## src/rtl/fetch_pkg.sv

```systemverilog
// fetch_pkg: opcode, field-position and fetch-state definitions shared by fetch and control.
package fetch_pkg;

    typedef enum logic [4:0] {
        OP_RTYPE = 5'd0,
        OP_LDR   = 5'd1,
        OP_STR   = 5'd2,
        OP_BEQ   = 5'd3,
        OP_ADDI  = 5'd4
    } opcode_e;

    typedef enum logic [1:0] {
        S_REQ,
        S_WAIT,
        S_HOLD,
        S_HALT
    } fetch_state_e;

    localparam int OPCODE_LSB = 27;
    localparam int ALUOP_LSB  = 24;
    localparam int RD_LSB     = 20;
    localparam int RN_LSB     = 16;
    localparam int RM_LSB     = 12;
    localparam int IMM_LSB    = 0;

    typedef struct packed {
        logic [4:0]  opcode;
        logic [2:0]  aluop;
        logic [3:0]  rd;
        logic [3:0]  rn;
        logic [3:0]  rm;
        logic [15:0] imm;
    } instr_fields_t;

    function automatic logic opcode_legal(input logic [4:0] op);
        return op inside {OP_RTYPE, OP_LDR, OP_STR, OP_BEQ, OP_ADDI};
    endfunction

endpackage

```

## src/rtl/instr_field_split.sv

```systemverilog
// instr_field_split: splits a 32-bit instruction word into decode fields and flags known opcodes.
module instr_field_split
    import fetch_pkg::*;
(
    input  logic [31:0]   word,
    output instr_fields_t fields,
    output logic          legal
);

    always_comb begin
        fields.opcode = word[OPCODE_LSB +: 5];
        fields.aluop  = word[ALUOP_LSB +: 3];
        fields.rd     = word[RD_LSB +: 4];
        fields.rn     = word[RN_LSB +: 4];
        fields.rm     = word[RM_LSB +: 4];
        fields.imm    = word[IMM_LSB +: 16];
        legal         = opcode_legal(fields.opcode);
    end

endmodule

```

## src/rtl/instr_fetch_unit.sv

```systemverilog
// instr_fetch_unit: PC, single-outstanding imem fetch FSM, branch redirect and decode handshake.
module instr_fetch_unit
    import fetch_pkg::*;
#(
    parameter int                ADDR_W   = 32,
    parameter logic [ADDR_W-1:0] RESET_PC = '0
) (
    input  logic              clk,
    input  logic              rst,
    output logic              imem_req,
    output logic [ADDR_W-1:0] imem_addr,
    input  logic              imem_gnt,
    input  logic              imem_rvalid,
    input  logic [31:0]       imem_rdata,
    output logic              out_valid,
    input  logic              out_ready,
    output logic [4:0]        out_opcode,
    output logic [2:0]        out_aluop,
    output logic [3:0]        out_rd,
    output logic [3:0]        out_rn,
    output logic [3:0]        out_rm,
    output logic [15:0]       out_imm,
    output logic [ADDR_W-1:0] out_pc,
    input  logic              br_taken,
    input  logic [ADDR_W-1:0] br_target,
    output logic              illegal
);

    fetch_state_e      state_q, state_d;
    logic [ADDR_W-1:0] pc_q, pc_d, addr_q, addr_d, out_pc_q, out_pc_d, br_pc;
    instr_fields_t     fields_q, fields_d, rdata_fields;
    logic              drop_q, drop_d, illegal_q, illegal_d, rdata_legal;
    logic              unused_br_lsbs;

    instr_field_split u_split (
        .word   (imem_rdata),
        .fields (rdata_fields),
        .legal  (rdata_legal)
    );

    assign br_pc          = {br_target[ADDR_W-1:2], 2'b00};
    assign unused_br_lsbs = ^br_target[1:0];

    // addr_q is the address on the bus; pc_q may run ahead of it after a redirect
    always_comb begin
        state_d   = state_q;
        pc_d      = pc_q;
        addr_d    = addr_q;
        out_pc_d  = out_pc_q;
        fields_d  = fields_q;
        drop_d    = drop_q;
        illegal_d = illegal_q;
        case (state_q)
            S_REQ: begin
                if (br_taken) begin
                    pc_d   = br_pc;
                    drop_d = 1'b1;
                end
                if (imem_gnt) state_d = S_WAIT;
            end
            S_WAIT: begin
                if (br_taken) begin
                    pc_d   = br_pc;
                    drop_d = 1'b1;
                end
                if (imem_rvalid) begin
                    if (drop_q || br_taken) begin
                        state_d = S_REQ;
                        drop_d  = 1'b0;
                        addr_d  = pc_d;
                    end else if (rdata_legal) begin
                        state_d  = S_HOLD;
                        fields_d = rdata_fields;
                        out_pc_d = addr_q;
                    end else begin
                        state_d   = S_HALT;
                        illegal_d = 1'b1;
                        fields_d  = '0;
                    end
                end
            end
            S_HOLD: begin
                if (br_taken || out_ready) begin
                    pc_d    = br_taken ? br_pc : pc_q + ADDR_W'(4);
                    addr_d  = pc_d;
                    state_d = S_REQ;
                end
            end
            default: ;
        endcase
    end

    always_ff @(posedge clk) begin
        if (rst) begin
            state_q   <= S_REQ;
            pc_q      <= RESET_PC;
            addr_q    <= RESET_PC;
            out_pc_q  <= RESET_PC;
            fields_q  <= '0;
            drop_q    <= 1'b0;
            illegal_q <= 1'b0;
        end else begin
            state_q   <= state_d;
            pc_q      <= pc_d;
            addr_q    <= addr_d;
            out_pc_q  <= out_pc_d;
            fields_q  <= fields_d;
            drop_q    <= drop_d;
            illegal_q <= illegal_d;
        end
    end

    always_comb begin
        imem_req   = (state_q == S_REQ) && !rst;
        imem_addr  = addr_q;
        out_valid  = state_q == S_HOLD;
        out_opcode = fields_q.opcode;
        out_aluop  = fields_q.aluop;
        out_rd     = fields_q.rd;
        out_rn     = fields_q.rn;
        out_rm     = fields_q.rm;
        out_imm    = fields_q.imm;
        out_pc     = out_pc_q;
        illegal    = illegal_q;
    end

endmodule

```

## config.mk

```make
export PLATFORM = ihp-sg13g2
export DESIGN_NAME = instr_fetch_unit
export DESIGN_NICKNAME = d
export VERILOG_FILES = /design/src/rtl/fetch_pkg.sv /design/src/rtl/instr_field_split.sv /design/src/rtl/instr_fetch_unit.sv
export SDC_FILE = /design/constraint.sdc
export NUM_CORES = 1
export LEC_CHECK = 0
export BUFFER_PORTS_ARGS = -buffer_cell sg13g2_buf_2
export CAP_MARGIN = 10
export CORE_ASPECT_RATIO = 0.8
export CORE_MARGIN = 30
export CORE_UTILIZATION = 45
export CTS_CLUSTER_DIAMETER = 150
export CTS_CLUSTER_SIZE = 7
export DETAILED_ROUTE_END_ITERATION = 12
export GPL_TIMING_DRIVEN = 0
export PLACE_DENSITY = 0.73
export SLEW_MARGIN = 10
export SYNTH_ARGS = -nofsm -noshare
export SYNTH_HDL_FRONTEND = slang
export SYNTH_SLANG_ARGS = --single-unit
```

## constraint.sdc

```tcl
create_clock -name clk -period 3 [get_ports clk]
set_input_delay 0.3 -clock clk [delete_from_list [all_inputs] [get_ports clk]]
set_output_delay 0.3 -clock clk [all_outputs]
set_load 0.02 [all_outputs]
```

==> results.md, run 1 <==
* Status: finished with violations
* Failing checks: fanout limit
* Maximum resistive drop on vdd at about 0.007 V
* Site row count at 42
* Via count of the first global-routing pass at roughly 8800
* Net switching component of the power at about 960 µW
* Type of the worst setup path: reg2out
* Worst clock skew at 0.0138 ns
* Req. time, crit path at approximately 2.7 ns
* Share of layout cells above drive strength 1 at approximately 18%
* Net Sw Frac at between 10% and 20%
* Period utilization at 73.2%
* Largest delay contributor family on the critical path: buffers and inverters
* Congestion Overflow GR at 0
* CP Max Fanout at 8
* Core outline area at ~32000 µm²
* Internal power component at ~4.1 mW
* Post-CTS setup buffers at 0
* Final std cells w/o fill at 1405
* Data arrival time at the worst-slack endpoint at roughly 1.9 ns
* Hpwl dp at roughly 38000 µm
* Total of cells resized after clock tree synthesis at 0
* Total die area at 57100 µm²
* Routed vias at 8812
* Main synth FF type: sg13g2_dfrbpq_1
* End of the worst register-to-register path: imem_addr[2]
* Total power of the final layout at approximately 5.1 mW
* Number of warnings issued by yosys at 1
* Biggest cell delay along the critical path at 0.25 ns
* Detail Route Antenna Nets at 0
* Worst-path cell chain: buf_2, buf_1, buf_1, buf_1, buf_1, buf_1, nor3_1, buf_2
* Pin count of the biggest net entering global routing at 17
* R2R cell count at 11
* RePlAce Congestion at 0.555
* Worst Hold Path EP: out_imm[1]
* RSZ-0062 raised after global routing: no
* Number of top-level design ports at 173
* First DRT Iteration DRCs at roughly 700
* Worst-case headroom to the max-slew limit at approximately four fifths
* Final slew viol count at 0
* Num Clock Sinks at between 100 and 150
* Initial antenna violation count at 0
* Max capacitance violation total at 0
* Post-detailed-route via-to-cell ratio at ~6.3
* Clock latency reported for the late side of the worst-skew pair at 0.38 ns
* Peak Freq at approximately 460 MHz
* Antenna fix cells at 0
* P_leak at roughly 900 nW
* CP startpoint kind: register
* Relative contribution of sequential cells to total power at a little under half
* Min Clock Period, post-route at 2.20 ns
* Clock tree buffer depth at 3
* Setup slack of the most critical reg-to-reg path at about 0.88 ns
* Hold Slack at around 0.11 ns
* Detailed-route wire length per cell at 33.4 µm
* Mean area per synthesized cell at approximately 15 µm²
* Total of fill cells in the finished design at 1759
* Sum of negative setup slack at 0 ns
* Overall routing resource usage at between 10% and 20%
* Power density over cell area at between 200 and 300 nW/µm²
* Hold WC Path Type: in2reg
* Sequential element share of the synthesized area at around 44%
* Net count, final at about 1500
* Total length of routed Metal4 wires at approximately 3300 µm
* Area growth, synth to finish at 31.4%
* TritonCTS Buffers at 49
* Input/output buffers at ~170
* Number of buffers and inverters on the critical path at 7
* Number of hold violations in the final report at 0
* Fraction of power consumed by combinational cells at ~8.3%
* Hold Buf Count CTS at 0
* Clock tree from TritonCTS: built
* Buffer cell driving the clock tree root: sg13g2_buf_8
* Tap cell count at 0
* Htree depth at 5
* Length of the first detailed-routing pass in iterations at 5
* Starting Density at 45.4%
* Count of final setup violators at 0
* Yosys cell types at 32
* First-pass GRT wire length at between 60000 and 70000 µm
* Total routed wire length on the Metal2 layer at between 20000 and 25000 µm
* Startpoint of the worst hold path: imem_rdata[1]
* Syn Inst Count at between 900 and 1000
* Post-route DRC violation count at 0
* Most Frequent Cell on Critical Path: sg13g2_buf_1
* Start of the worst register-to-register path: state_q[1]
* Cell with the biggest individual delay on the critical path: sg13g2_buf_1
* Kind of end point of the critical path: output port
* Pins over their fanout limit at 1
* Final Routed Wirelength at ~47000 µm
* Summed instance area of the synthesized netlist at 14400 µm²
* Clock power share at a little over two fifths
* Die span in y at between 200 and 250 µm
* Die outline width at about 260 µm
* Pre-CTS setup slack at approximately 0.65 ns
* WL Metal3 at 22000 µm
* Final critical-path setup slack at 0.804 ns
* Register bit total from synthesis at 130
* Number of instances on the worst hold path at 3
* Slew @ Worst Pin at 0.480 ns
* Inst Count DP at 1353
* Clock transition at path regs at about 0.020 ns
how the worst max path moves through the flow:
stage	from	end	slack [ns]	cells past startpoint
5_1_grt	state_q[0]	imem_req	0.73	8
4_1_cts	state_q[0]	imem_req	0.87	8
3_5_place_dp	br_taken	pc_q[27]	0.65	10
6_report	state_q[0]	imem_req	0.80	8
2_1_floorplan	pc_q[10]	imem_addr[29]	1.64	8
3_3_place_gp	br_taken	pc_q[27]	1.11	7
worst register-to-register path: cells and delay by family, from the launching register on:
family                 cells  stage delay (ns)
AND/OR/NAND/NOR            4             0.67
flip-flops                 1             0.18
buffers and inverters      6             1.03
AO/OA/AOI/OAI              1             0.11
cells in the mapped netlist (6+ instances only):
| cell | number | area, µm² |
|---|---|---|
| sg13g2_nor2b_1 | 13 | 118 |
| sg13g2_a221oi_1 | 23 | 334 |
| sg13g2_nand4_1 | 27 | 294 |
| sg13g2_mux2_1 | 10 | 181 |
| sg13g2_a22oi_1 | 13 | 141 |
| sg13g2_and2_1 | 15 | 136 |
| sg13g2_and3_1 | 7 | 88.9 |
| sg13g2_a21o_1 | 24 | 305 |
| sg13g2_xnor2_1 | 14 | 203 |
| sg13g2_a21oi_1 | 125 | 1130 |
| sg13g2_nand2b_1 | 23 | 209 |
| sg13g2_nand3_1 | 69 | 626 |
| sg13g2_nor4_1 | 14 | 152 |
| sg13g2_buf_8 | 8 | 189 |
| sg13g2_or2_1 | 20 | 181 |
| sg13g2_inv_1 | 16 | 87.1 |
| sg13g2_dfrbpq_1 | 130 | 6370 |
| sg13g2_nor2_1 | 41 | 298 |
| sg13g2_xor2_1 | 14 | 203 |
| sg13g2_nand2_1 | 156 | 1130 |
| sg13g2_buf_1 | 86 | 624 |
| sg13g2_nor3_1 | 7 | 63.5 |
| sg13g2_nand3b_1 | 6 | 76.2 |
| sg13g2_buf_2 | 19 | 172 |
| sg13g2_o21ai_1 | 85 | 771 |
cell families (layout without fill, tap and decap cells):
kind of cell    count (synthesis)  after routing  share of synthesized area (%)
compound gates                270            270                           18.7
buf+inv                       133            425                           7.88
simple gates                  410            410                           24.9
flops                         130            130                           44.4
other cells                     2            132                          0.101
xor+xnor                       28             28                           2.83
mux                            10             10                           1.26
per-stage QoR:
stage          util [%]  cell area (µm²)
6_report           59.6            18900
4_1_cts            59.6            18900
2_1_floorplan         -            15300
3_3_place_gp       53.1            16800
3_5_place_dp       54.8            17300
5_1_grt            59.6            18900
metal layers:
layer | vias up | global-route usage [%] | share of wire (%)
Metal5 | - | 0.697 | 2.3
Metal4 | 71 | 0.720 | 7.0
Metal3 | 515 | 18.1 | 47
Metal2 | 3996 | 23.4 | 44
Metal1 | 4230 | - | -
power by group through the flow:
stage                     combinational [mW]  sequential [mW]  clock [mW]
after floorplan                        0.225             2.46           0
after global placement                 0.371             2.46           0
after detailed placement               0.405             2.46           0
after CTS                              0.408             2.44        2.25
after global routing                   0.452             2.44        2.34
final                                  0.422             2.44        2.24
final cells by class:
cell class | count | area, µm² | share of cell area [%]
plain buffers | 117 | 1040 | 5.53
clock buffers | 49 | 1500 | 7.97
clock inverters | 2 | 10.9 | 0.0577
inverters | 16 | 87.1 | 0.462
multi-input cells | 718 | 6840 | 36.3
flip-flops and latches | 130 | 6370 | 33.8
tie cells | 132 | 958 | 5.08
repair buffers | 241 | 2050 | 10.9
cell usage in the layout (no fill, tap or decap), types with 4 or more instances in the layout:
master,count
sg13g2_xor2_1,14
sg13g2_dfrbpq_1,130
sg13g2_a22oi_1,13
sg13g2_xnor2_1,14
sg13g2_nor4_1,14
sg13g2_a21o_1,24
sg13g2_nand3b_1,6
sg13g2_or2_1,20
sg13g2_buf_1,161
sg13g2_buf_16,16
sg13g2_buf_8,41
sg13g2_and3_1,7
sg13g2_nand2_1,156
sg13g2_mux2_1,10
sg13g2_nor2b_1,13
sg13g2_nand2b_1,23
sg13g2_and4_1,4
sg13g2_buf_2,185
sg13g2_a21oi_1,125
sg13g2_or4_1,4
sg13g2_nand4_1,27
sg13g2_tiehi,130
sg13g2_a221oi_1,23
sg13g2_nor2_1,41
sg13g2_nor3_1,7
sg13g2_o21ai_1,85
sg13g2_buf_4,4
sg13g2_inv_1,18
sg13g2_nand3_1,69
sg13g2_and2_1,15
state kept, by name, indices dropped and copies added (netlist names):
register	flops
state_q	2
out_imm	12
out_rd	4
imem_addr	32
pc_q	32
out_opcode	3
out_rn	4
out_aluop	3
out_rm	4
drop_q	1
out_pc	32
illegal	1
Note: power is estimated with default switching activity, not from simulation.
==> run 2: changes to the inputs <==
Settings changed: PLACE_DENSITY 0.73 to 0.75.
Clock period 3 ns to 1.9 ns, I/O delays scaled along.
==> run 2 against run 1 <==
The flow still finishes with violations (fanout limit). Clock-buffer cell count is the same. Combinational power grew 66%. Sequential share of layout area shrank 0.91 points. Non-clock buffer count grew 29. Global-route usage is essentially flat. Worst setup slack lost 0.72 ns. Register-to-register slack lost 0.80 ns. Clock skew grew 0.0016 ns. First-iteration DRC count shrank 6.0%. Via count grew 1.3%. Design area grew 2.8%.
==> results.md, run 2 (same netlist as run 1, synthesis figures left out) <==
* Antenna fix cells at 0
* Routed vias at a little under 9000
* Total of fill cells in the finished design at between 1500 and 2000
* Req. time, crit path at around 2.1 ns
* Pin count of the biggest net entering global routing at 17
* Net count, final at about 1500
* Peak Freq at around 550 MHz
* Final Routed Wirelength at around 47000 µm
* Relative contribution of sequential cells to total power at between 40% and 50%
* Final std cells w/o fill at 1434
* Die outline width at between 200 and 300 µm
* TritonCTS Buffers at 49
* Number of top-level design ports at between 150 and 200
* Start of the worst register-to-register path: pc_q[2]
* Detailed-route wire length per cell at 33.1 µm
* CP Max Fanout at 8
* Net Sw Frac at 18.9%
* Htree depth at 5
* Fraction of power consumed by combinational cells at under 10%
* Starting Density at a little under half
* Tap cell count at 0
* Pins over their fanout limit at 1
* CP startpoint kind: register
* Initial antenna violation count at 0
* Input/output buffers at ~170
* Number of instances on the worst hold path at 3
* Power density over cell area at 418 nW/µm²
* Worst-case headroom to the max-slew limit at 84.9%
* Period utilization at between 90% and 100%
* Num Clock Sinks at 130
* Internal power component at 6.58 mW
* Area growth, synth to finish at 35.1%
* Buffer cell driving the clock tree root: sg13g2_buf_8
* R2R cell count at 11
* RePlAce Congestion at about 0.58
* Site row count at 42
* End of the worst register-to-register path: imem_addr[29]
* Status: finished with violations
* Max capacitance violation total at 0
* Clock tree buffer depth at 3
* Via count of the first global-routing pass at 8805
* Slew @ Worst Pin at 0.379 ns
* Data arrival time at the worst-slack endpoint at just over 2 ns
* First-pass GRT wire length at about 68000 µm
* First DRT Iteration DRCs at 643
* Setup slack of the most critical reg-to-reg path at around 0.083 ns
* Length of the first detailed-routing pass in iterations at 5
* Total power of the final layout at 8.11 mW
* Worst Hold Path EP: out_imm[9]
* Total die area at around 57000 µm²
* Kind of end point of the critical path: register
* Post-route DRC violation count at 0
* Clock tree from TritonCTS: built
* Clock transition at path regs at 0.03 ns
* Share of layout cells above drive strength 1 at a little under a fifth
* Core outline area at between 30000 and 40000 µm²
* Core utilization of the finished layout at between 60 and 70%
* Congestion Overflow GR at 0
* Overall routing resource usage at 10.6%
* Final slew viol count at 0
* Type of the worst setup path: reg2reg
* Die span in y at between 200 and 250 µm
* Maximum resistive drop on vdd at around 0.011 V
* P_leak at between 800 and 900 nW
* Worst clock skew at approximately 0.015 ns
* Clock power share at 43.8%
* Most frequent cells in the layout: sg13g2_buf_2 (197), sg13g2_nand2_1 (154), sg13g2_buf_1 (150)
* Most common library cell in the layout ignoring fill and taps: sg13g2_buf_2
* Detail Route Antenna Nets at 0
* Startpoint of the worst hold path: imem_rdata[9]
* Sum of negative setup slack at 0 ns
* Failing checks: fanout limit
* Post-detailed-route via-to-cell ratio at roughly 6.2
* Clock latency reported for the late side of the worst-skew pair at approximately 0.38 ns
* Number of hold violations in the final report at 0
* RSZ-0062 raised after global routing: no
* Min Clock Period, post-route at approximately 1.8 ns
* Count of final setup violators at 0
* Inst Count DP at 1354
* Hpwl dp at 37600 µm
* Hold WC Path Type: in2reg
* Net switching component of the power at roughly 1.5 mW
* Hold Slack at about 0.028 ns
run 2: final cells by class:
class                      count  area [µm²]  share of cell area [%]
multi-input combinational    718        6880                    35.5
clock inverter                 2        10.9                  0.0562
sequential                   130        6370                    32.9
timing repair buffer         270        2520                    13.0
clock buffer                  49        1500                    7.76
inverter                      16        87.1                   0.449
buffer                       117        1050                    5.42
tie                          132         958                    4.94
run 2: per-layer routing:
metal | global-route usage [%] | share of wire, % | wire (µm) | up-vias
Metal5 | 0.435 | 2.0 | 931 | -
Metal4 | 0.955 | 8.4 | 4000 | 64
Metal3 | 18.1 | 46 | 21800 | 567
Metal2 | 23.6 | 44 | 20700 | 4014
Metal1 | - | - | - | 4282
run 2: timing repair:
action	4_1_cts	5_1_grt
pin swaps	2	1
setup buffers	2	2
endpoints found under the setup margin	33	46
hold buffers	25	0
hold endpoints to repair	25	0
resized for setup	8	16
run 2: worst max-delay path, cell delays in order (launching register included):
cell	delay, ns
sg13g2_dfrbpq_1	0.18
sg13g2_buf_8	0.07
sg13g2_buf_2	0.12
sg13g2_nand4_1	0.18
sg13g2_buf_4	0.16
sg13g2_nor4_2	0.14
sg13g2_buf_2	0.15
sg13g2_buf_8	0.09
sg13g2_buf_2	0.13
sg13g2_nand4_1	0.16
sg13g2_xor2_1	0.13
sg13g2_o21ai_1	0.15
run 2: how the worst max path moves through the flow:
stage | startpoint | end | slack (ns) | cells after the start
2_1_floorplan | pc_q[10] | imem_addr[29] | 0.54 | 8
3_3_place_gp | br_taken | pc_q[27] | 0.16 | 7
3_5_place_dp | br_taken | pc_q[27] | -0.26 | 10
4_1_cts | state_q[0] | imem_req | 0.01 | 8
5_1_grt | pc_q[2] | imem_addr[29] | 0.005 | 11
6_report | pc_q[2] | imem_addr[29] | 0.08 | 11
run 2: power groups by stage:
stage                     combinational [mW]  sequential, mW  clock [mW]
after CTS                              0.671            3.86        3.56
after detailed placement               0.632            3.88           0
after global routing                   0.748            3.86        3.71
after global placement                 0.581            3.88           0
after floorplan                        0.355            3.89           0
final                                  0.701            3.86        3.55
run 2: through the flow:
step           area, µm²  worst slack [ns]
5_1_grt            19400           0.00456
4_1_cts            19300            0.0123
2_1_floorplan      15300             0.536
6_report           19400            0.0832
3_3_place_gp       16800             0.155
3_5_place_dp       17300            -0.259
==> run 3: changes to the inputs <==
Settings changed: CTS_CLUSTER_DIAMETER 150 to 50, PLACE_DENSITY 0.75 to 0.73.
Clock period 1.9 ns to 2.05 ns, I/O delays scaled along.
==> run 3 against run 2 <==
The run still ends with fanout limit unresolved. Clock-buffer cell count did not move. Non-clock buffer count fell by 17. Critical path type is now in2reg. Via count fell by 0.71%. Clock skew fell by 0.0024 ns. Register-to-register slack improved by 0.05 ns. Hold slack got worse by 0.0067 ns.
==> results.md, run 3 (same netlist as run 1, synthesis figures left out) <==
* Net count, final at 1487
* Share of layout cells above drive strength 1 at between 10% and 20%
* Starting Density at 45.4%
* Post-route DRC violation count at 0
* Req. time, crit path at between 2 and 2.5 ns
* Number of top-level design ports at between 150 and 200
* Number of hold violations in the final report at 0
* Total routed wire length on the Metal2 layer at 20600 µm
* First DRT Iteration DRCs at about 560
* Biggest cell delay along the critical path at approximately 0.4 ns
* Min Clock Period, post-route at just under 2 ns
* Buffer cell driving the clock tree root: sg13g2_buf_8
* Congestion Overflow GR at 0
* Final slew viol count at 0
* CP Max Fanout at 8
* Clock transition at path regs at 0.03 ns
* Clock latency reported for the late side of the worst-skew pair at ~0.38 ns
* Total die area at 57100 µm²
* Slew @ Worst Pin at 0.414 ns
* Most frequent cells in the layout: sg13g2_buf_2 (189), sg13g2_buf_1 (159), sg13g2_nand2_1 (155)
* P_leak at around 890 nW
* Htree depth at 5
* CP startpoint kind: input pin
* TritonCTS Buffers at just under 50
* Type of the worst setup path: in2reg
* Num Clock Sinks at 130
* Period utilization at between 90% and 100%
* Status: finished with violations
* Total of fill cells in the finished design at around 1700
* Sum of negative setup slack at 0 ns
* Worst clock skew at 0.0131 ns
* Data arrival time at the worst-slack endpoint at ~2.2 ns
* Worst-path cell chain: buf_2, buf_2, buf_1, inv_1, buf_1, buf_1, buf_1, buf_1, nand2_1, o21ai_1
* Most common library cell in the layout ignoring fill and taps: sg13g2_buf_2
* Total length of routed Metal4 wires at approximately 3300 µm
* Antenna fix cells at 0
* Startpoint of the worst hold path: imem_rdata[14]
* Critical path launch point: br_taken
* Site row count at between 40 and 50
* Clock tree from TritonCTS: built
* Post-detailed-route via-to-cell ratio at 6.26
* Hold WC Path Type: in2reg
* Tap cell count at 0
* Maximum resistive drop on vdd at about 0.01 V
* Count of final setup violators at 0
* Power density over cell area at slightly below 400 nW/µm²
* Peak Freq at roughly 510 MHz
* Most Frequent Cell on Critical Path: sg13g2_buf_1
* WL Metal3 at ~22000 µm
* Inst Count DP at about 1400
* Number of buffers and inverters on the critical path at 8
* Die span in y at 220 µm
* Total power of the final layout at ~7.5 mW
* Hpwl dp at between 30000 and 40000 µm
* Detailed-route wire length per cell at roughly 33 µm
* Largest delay contributor family on the critical path: buffers and inverters
* Failing checks: fanout limit
* Overall routing resource usage at a little over a tenth
* Input/output buffers at around 170
* Pins over their fanout limit at 1
* Final Routed Wirelength at between 40000 and 50000 µm
* Pin count of the biggest net entering global routing at 17
* Die outline width at about 260 µm
* Clock tree buffer depth at 3
* Initial antenna violation count at 0
* Cell with the biggest individual delay on the critical path: sg13g2_nand2_1
* First-pass GRT wire length at 67900 µm
* Final standard cell area without fillers at between 15000 and 20000 µm²
* RePlAce Congestion at around 0.56
* Area of placed instances at ~17000 µm²
* Core outline area at around 32000 µm²
* Max capacitance violation total at 0
* Area growth, synth to finish at 32.7%
* Routed vias at between 8000 and 9000
* Kind of end point of the critical path: register
* Start of the worst register-to-register path: state_q[1]
* Via count of the first global-routing pass at 8805
* Final std cells w/o fill at approximately 1400
* Detail Route Antenna Nets at 0
* Worst-case headroom to the max-slew limit at a little over four fifths
* Length of the first detailed-routing pass in iterations at 5
-- run 3: cell count changes in the layout (fill, tap and decap cells not counted), sizes merged --
cell	before	now
buf	411	410
dlygate4sd3	25	9
-- run 3: final cells by class --
class | count | area (µm²) | share of cell area (%)
inverter | 16 | 87.1 | 0.457
timing repair buffer | 253 | 2230 | 11.7
clock buffer | 49 | 1500 | 7.90
sequential | 130 | 6370 | 33.4
buffer | 117 | 1040 | 5.48
clock inverter | 2 | 10.9 | 0.0571
multi-input combinational | 718 | 6840 | 35.9
tie | 132 | 958 | 5.03
-- run 3: stage by stage --
step	setup WS, ns	util [%]	hold WS (ns)
2_1_floorplan	0.686	-	0.255
3_3_place_gp	0.252	53.1	0.264
3_5_place_dp	-0.205	54.8	0.270
4_1_cts	0.00706	60.1	0.00137
5_1_grt	-0.00298	60.2	0.00369
6_report	0.100	60.2	0.0209
-- run 3: worst paths after layout --
kind	endpoint	slack, ns	cells past startpoint
min reg2reg	pc_q[1]	0.27	1
max reg2reg	imem_addr[2]	0.13	11
max	pc_q[27]	0.10	10
min	out_rm[2]	0.02	3
-- run 3: repair_timing --
item | 4_1_cts | 5_1_grt
setup buffers | 0 | 3
hold buffers | 9 | 0
endpoints found under the setup margin | 0 | 27
resized for setup | 0 | 6
endpoints found under the hold margin | 9 | 0
-- run 3: power by group --
part	internal, mW	switching, mW
clock network	2.31	0.959
logic	0.230	0.400
registers	3.53	0.0370
total	6.08	1.40
-- run 3: worst register-to-register path: stages, from the launching register on --
cell and delay, ns:
sg13g2_dfrbpq_1 0.18, sg13g2_buf_2 0.09, sg13g2_buf_1 0.15, sg13g2_nor2b_1 0.14, sg13g2_nand3_1 0.11, sg13g2_buf_2 0.13, sg13g2_buf_1 0.18, sg13g2_nand2_2 0.15
sg13g2_buf_1 0.18, sg13g2_buf_2 0.21, sg13g2_nand3_1 0.17, sg13g2_a21oi_1 0.10
-- run 3: routing by layer --
metal,GRT usage (%),part of all wire (%)
Metal2,23.5,44
Metal4,0.720,7.0
Metal5,0.697,2.3
Metal3,18.1,47
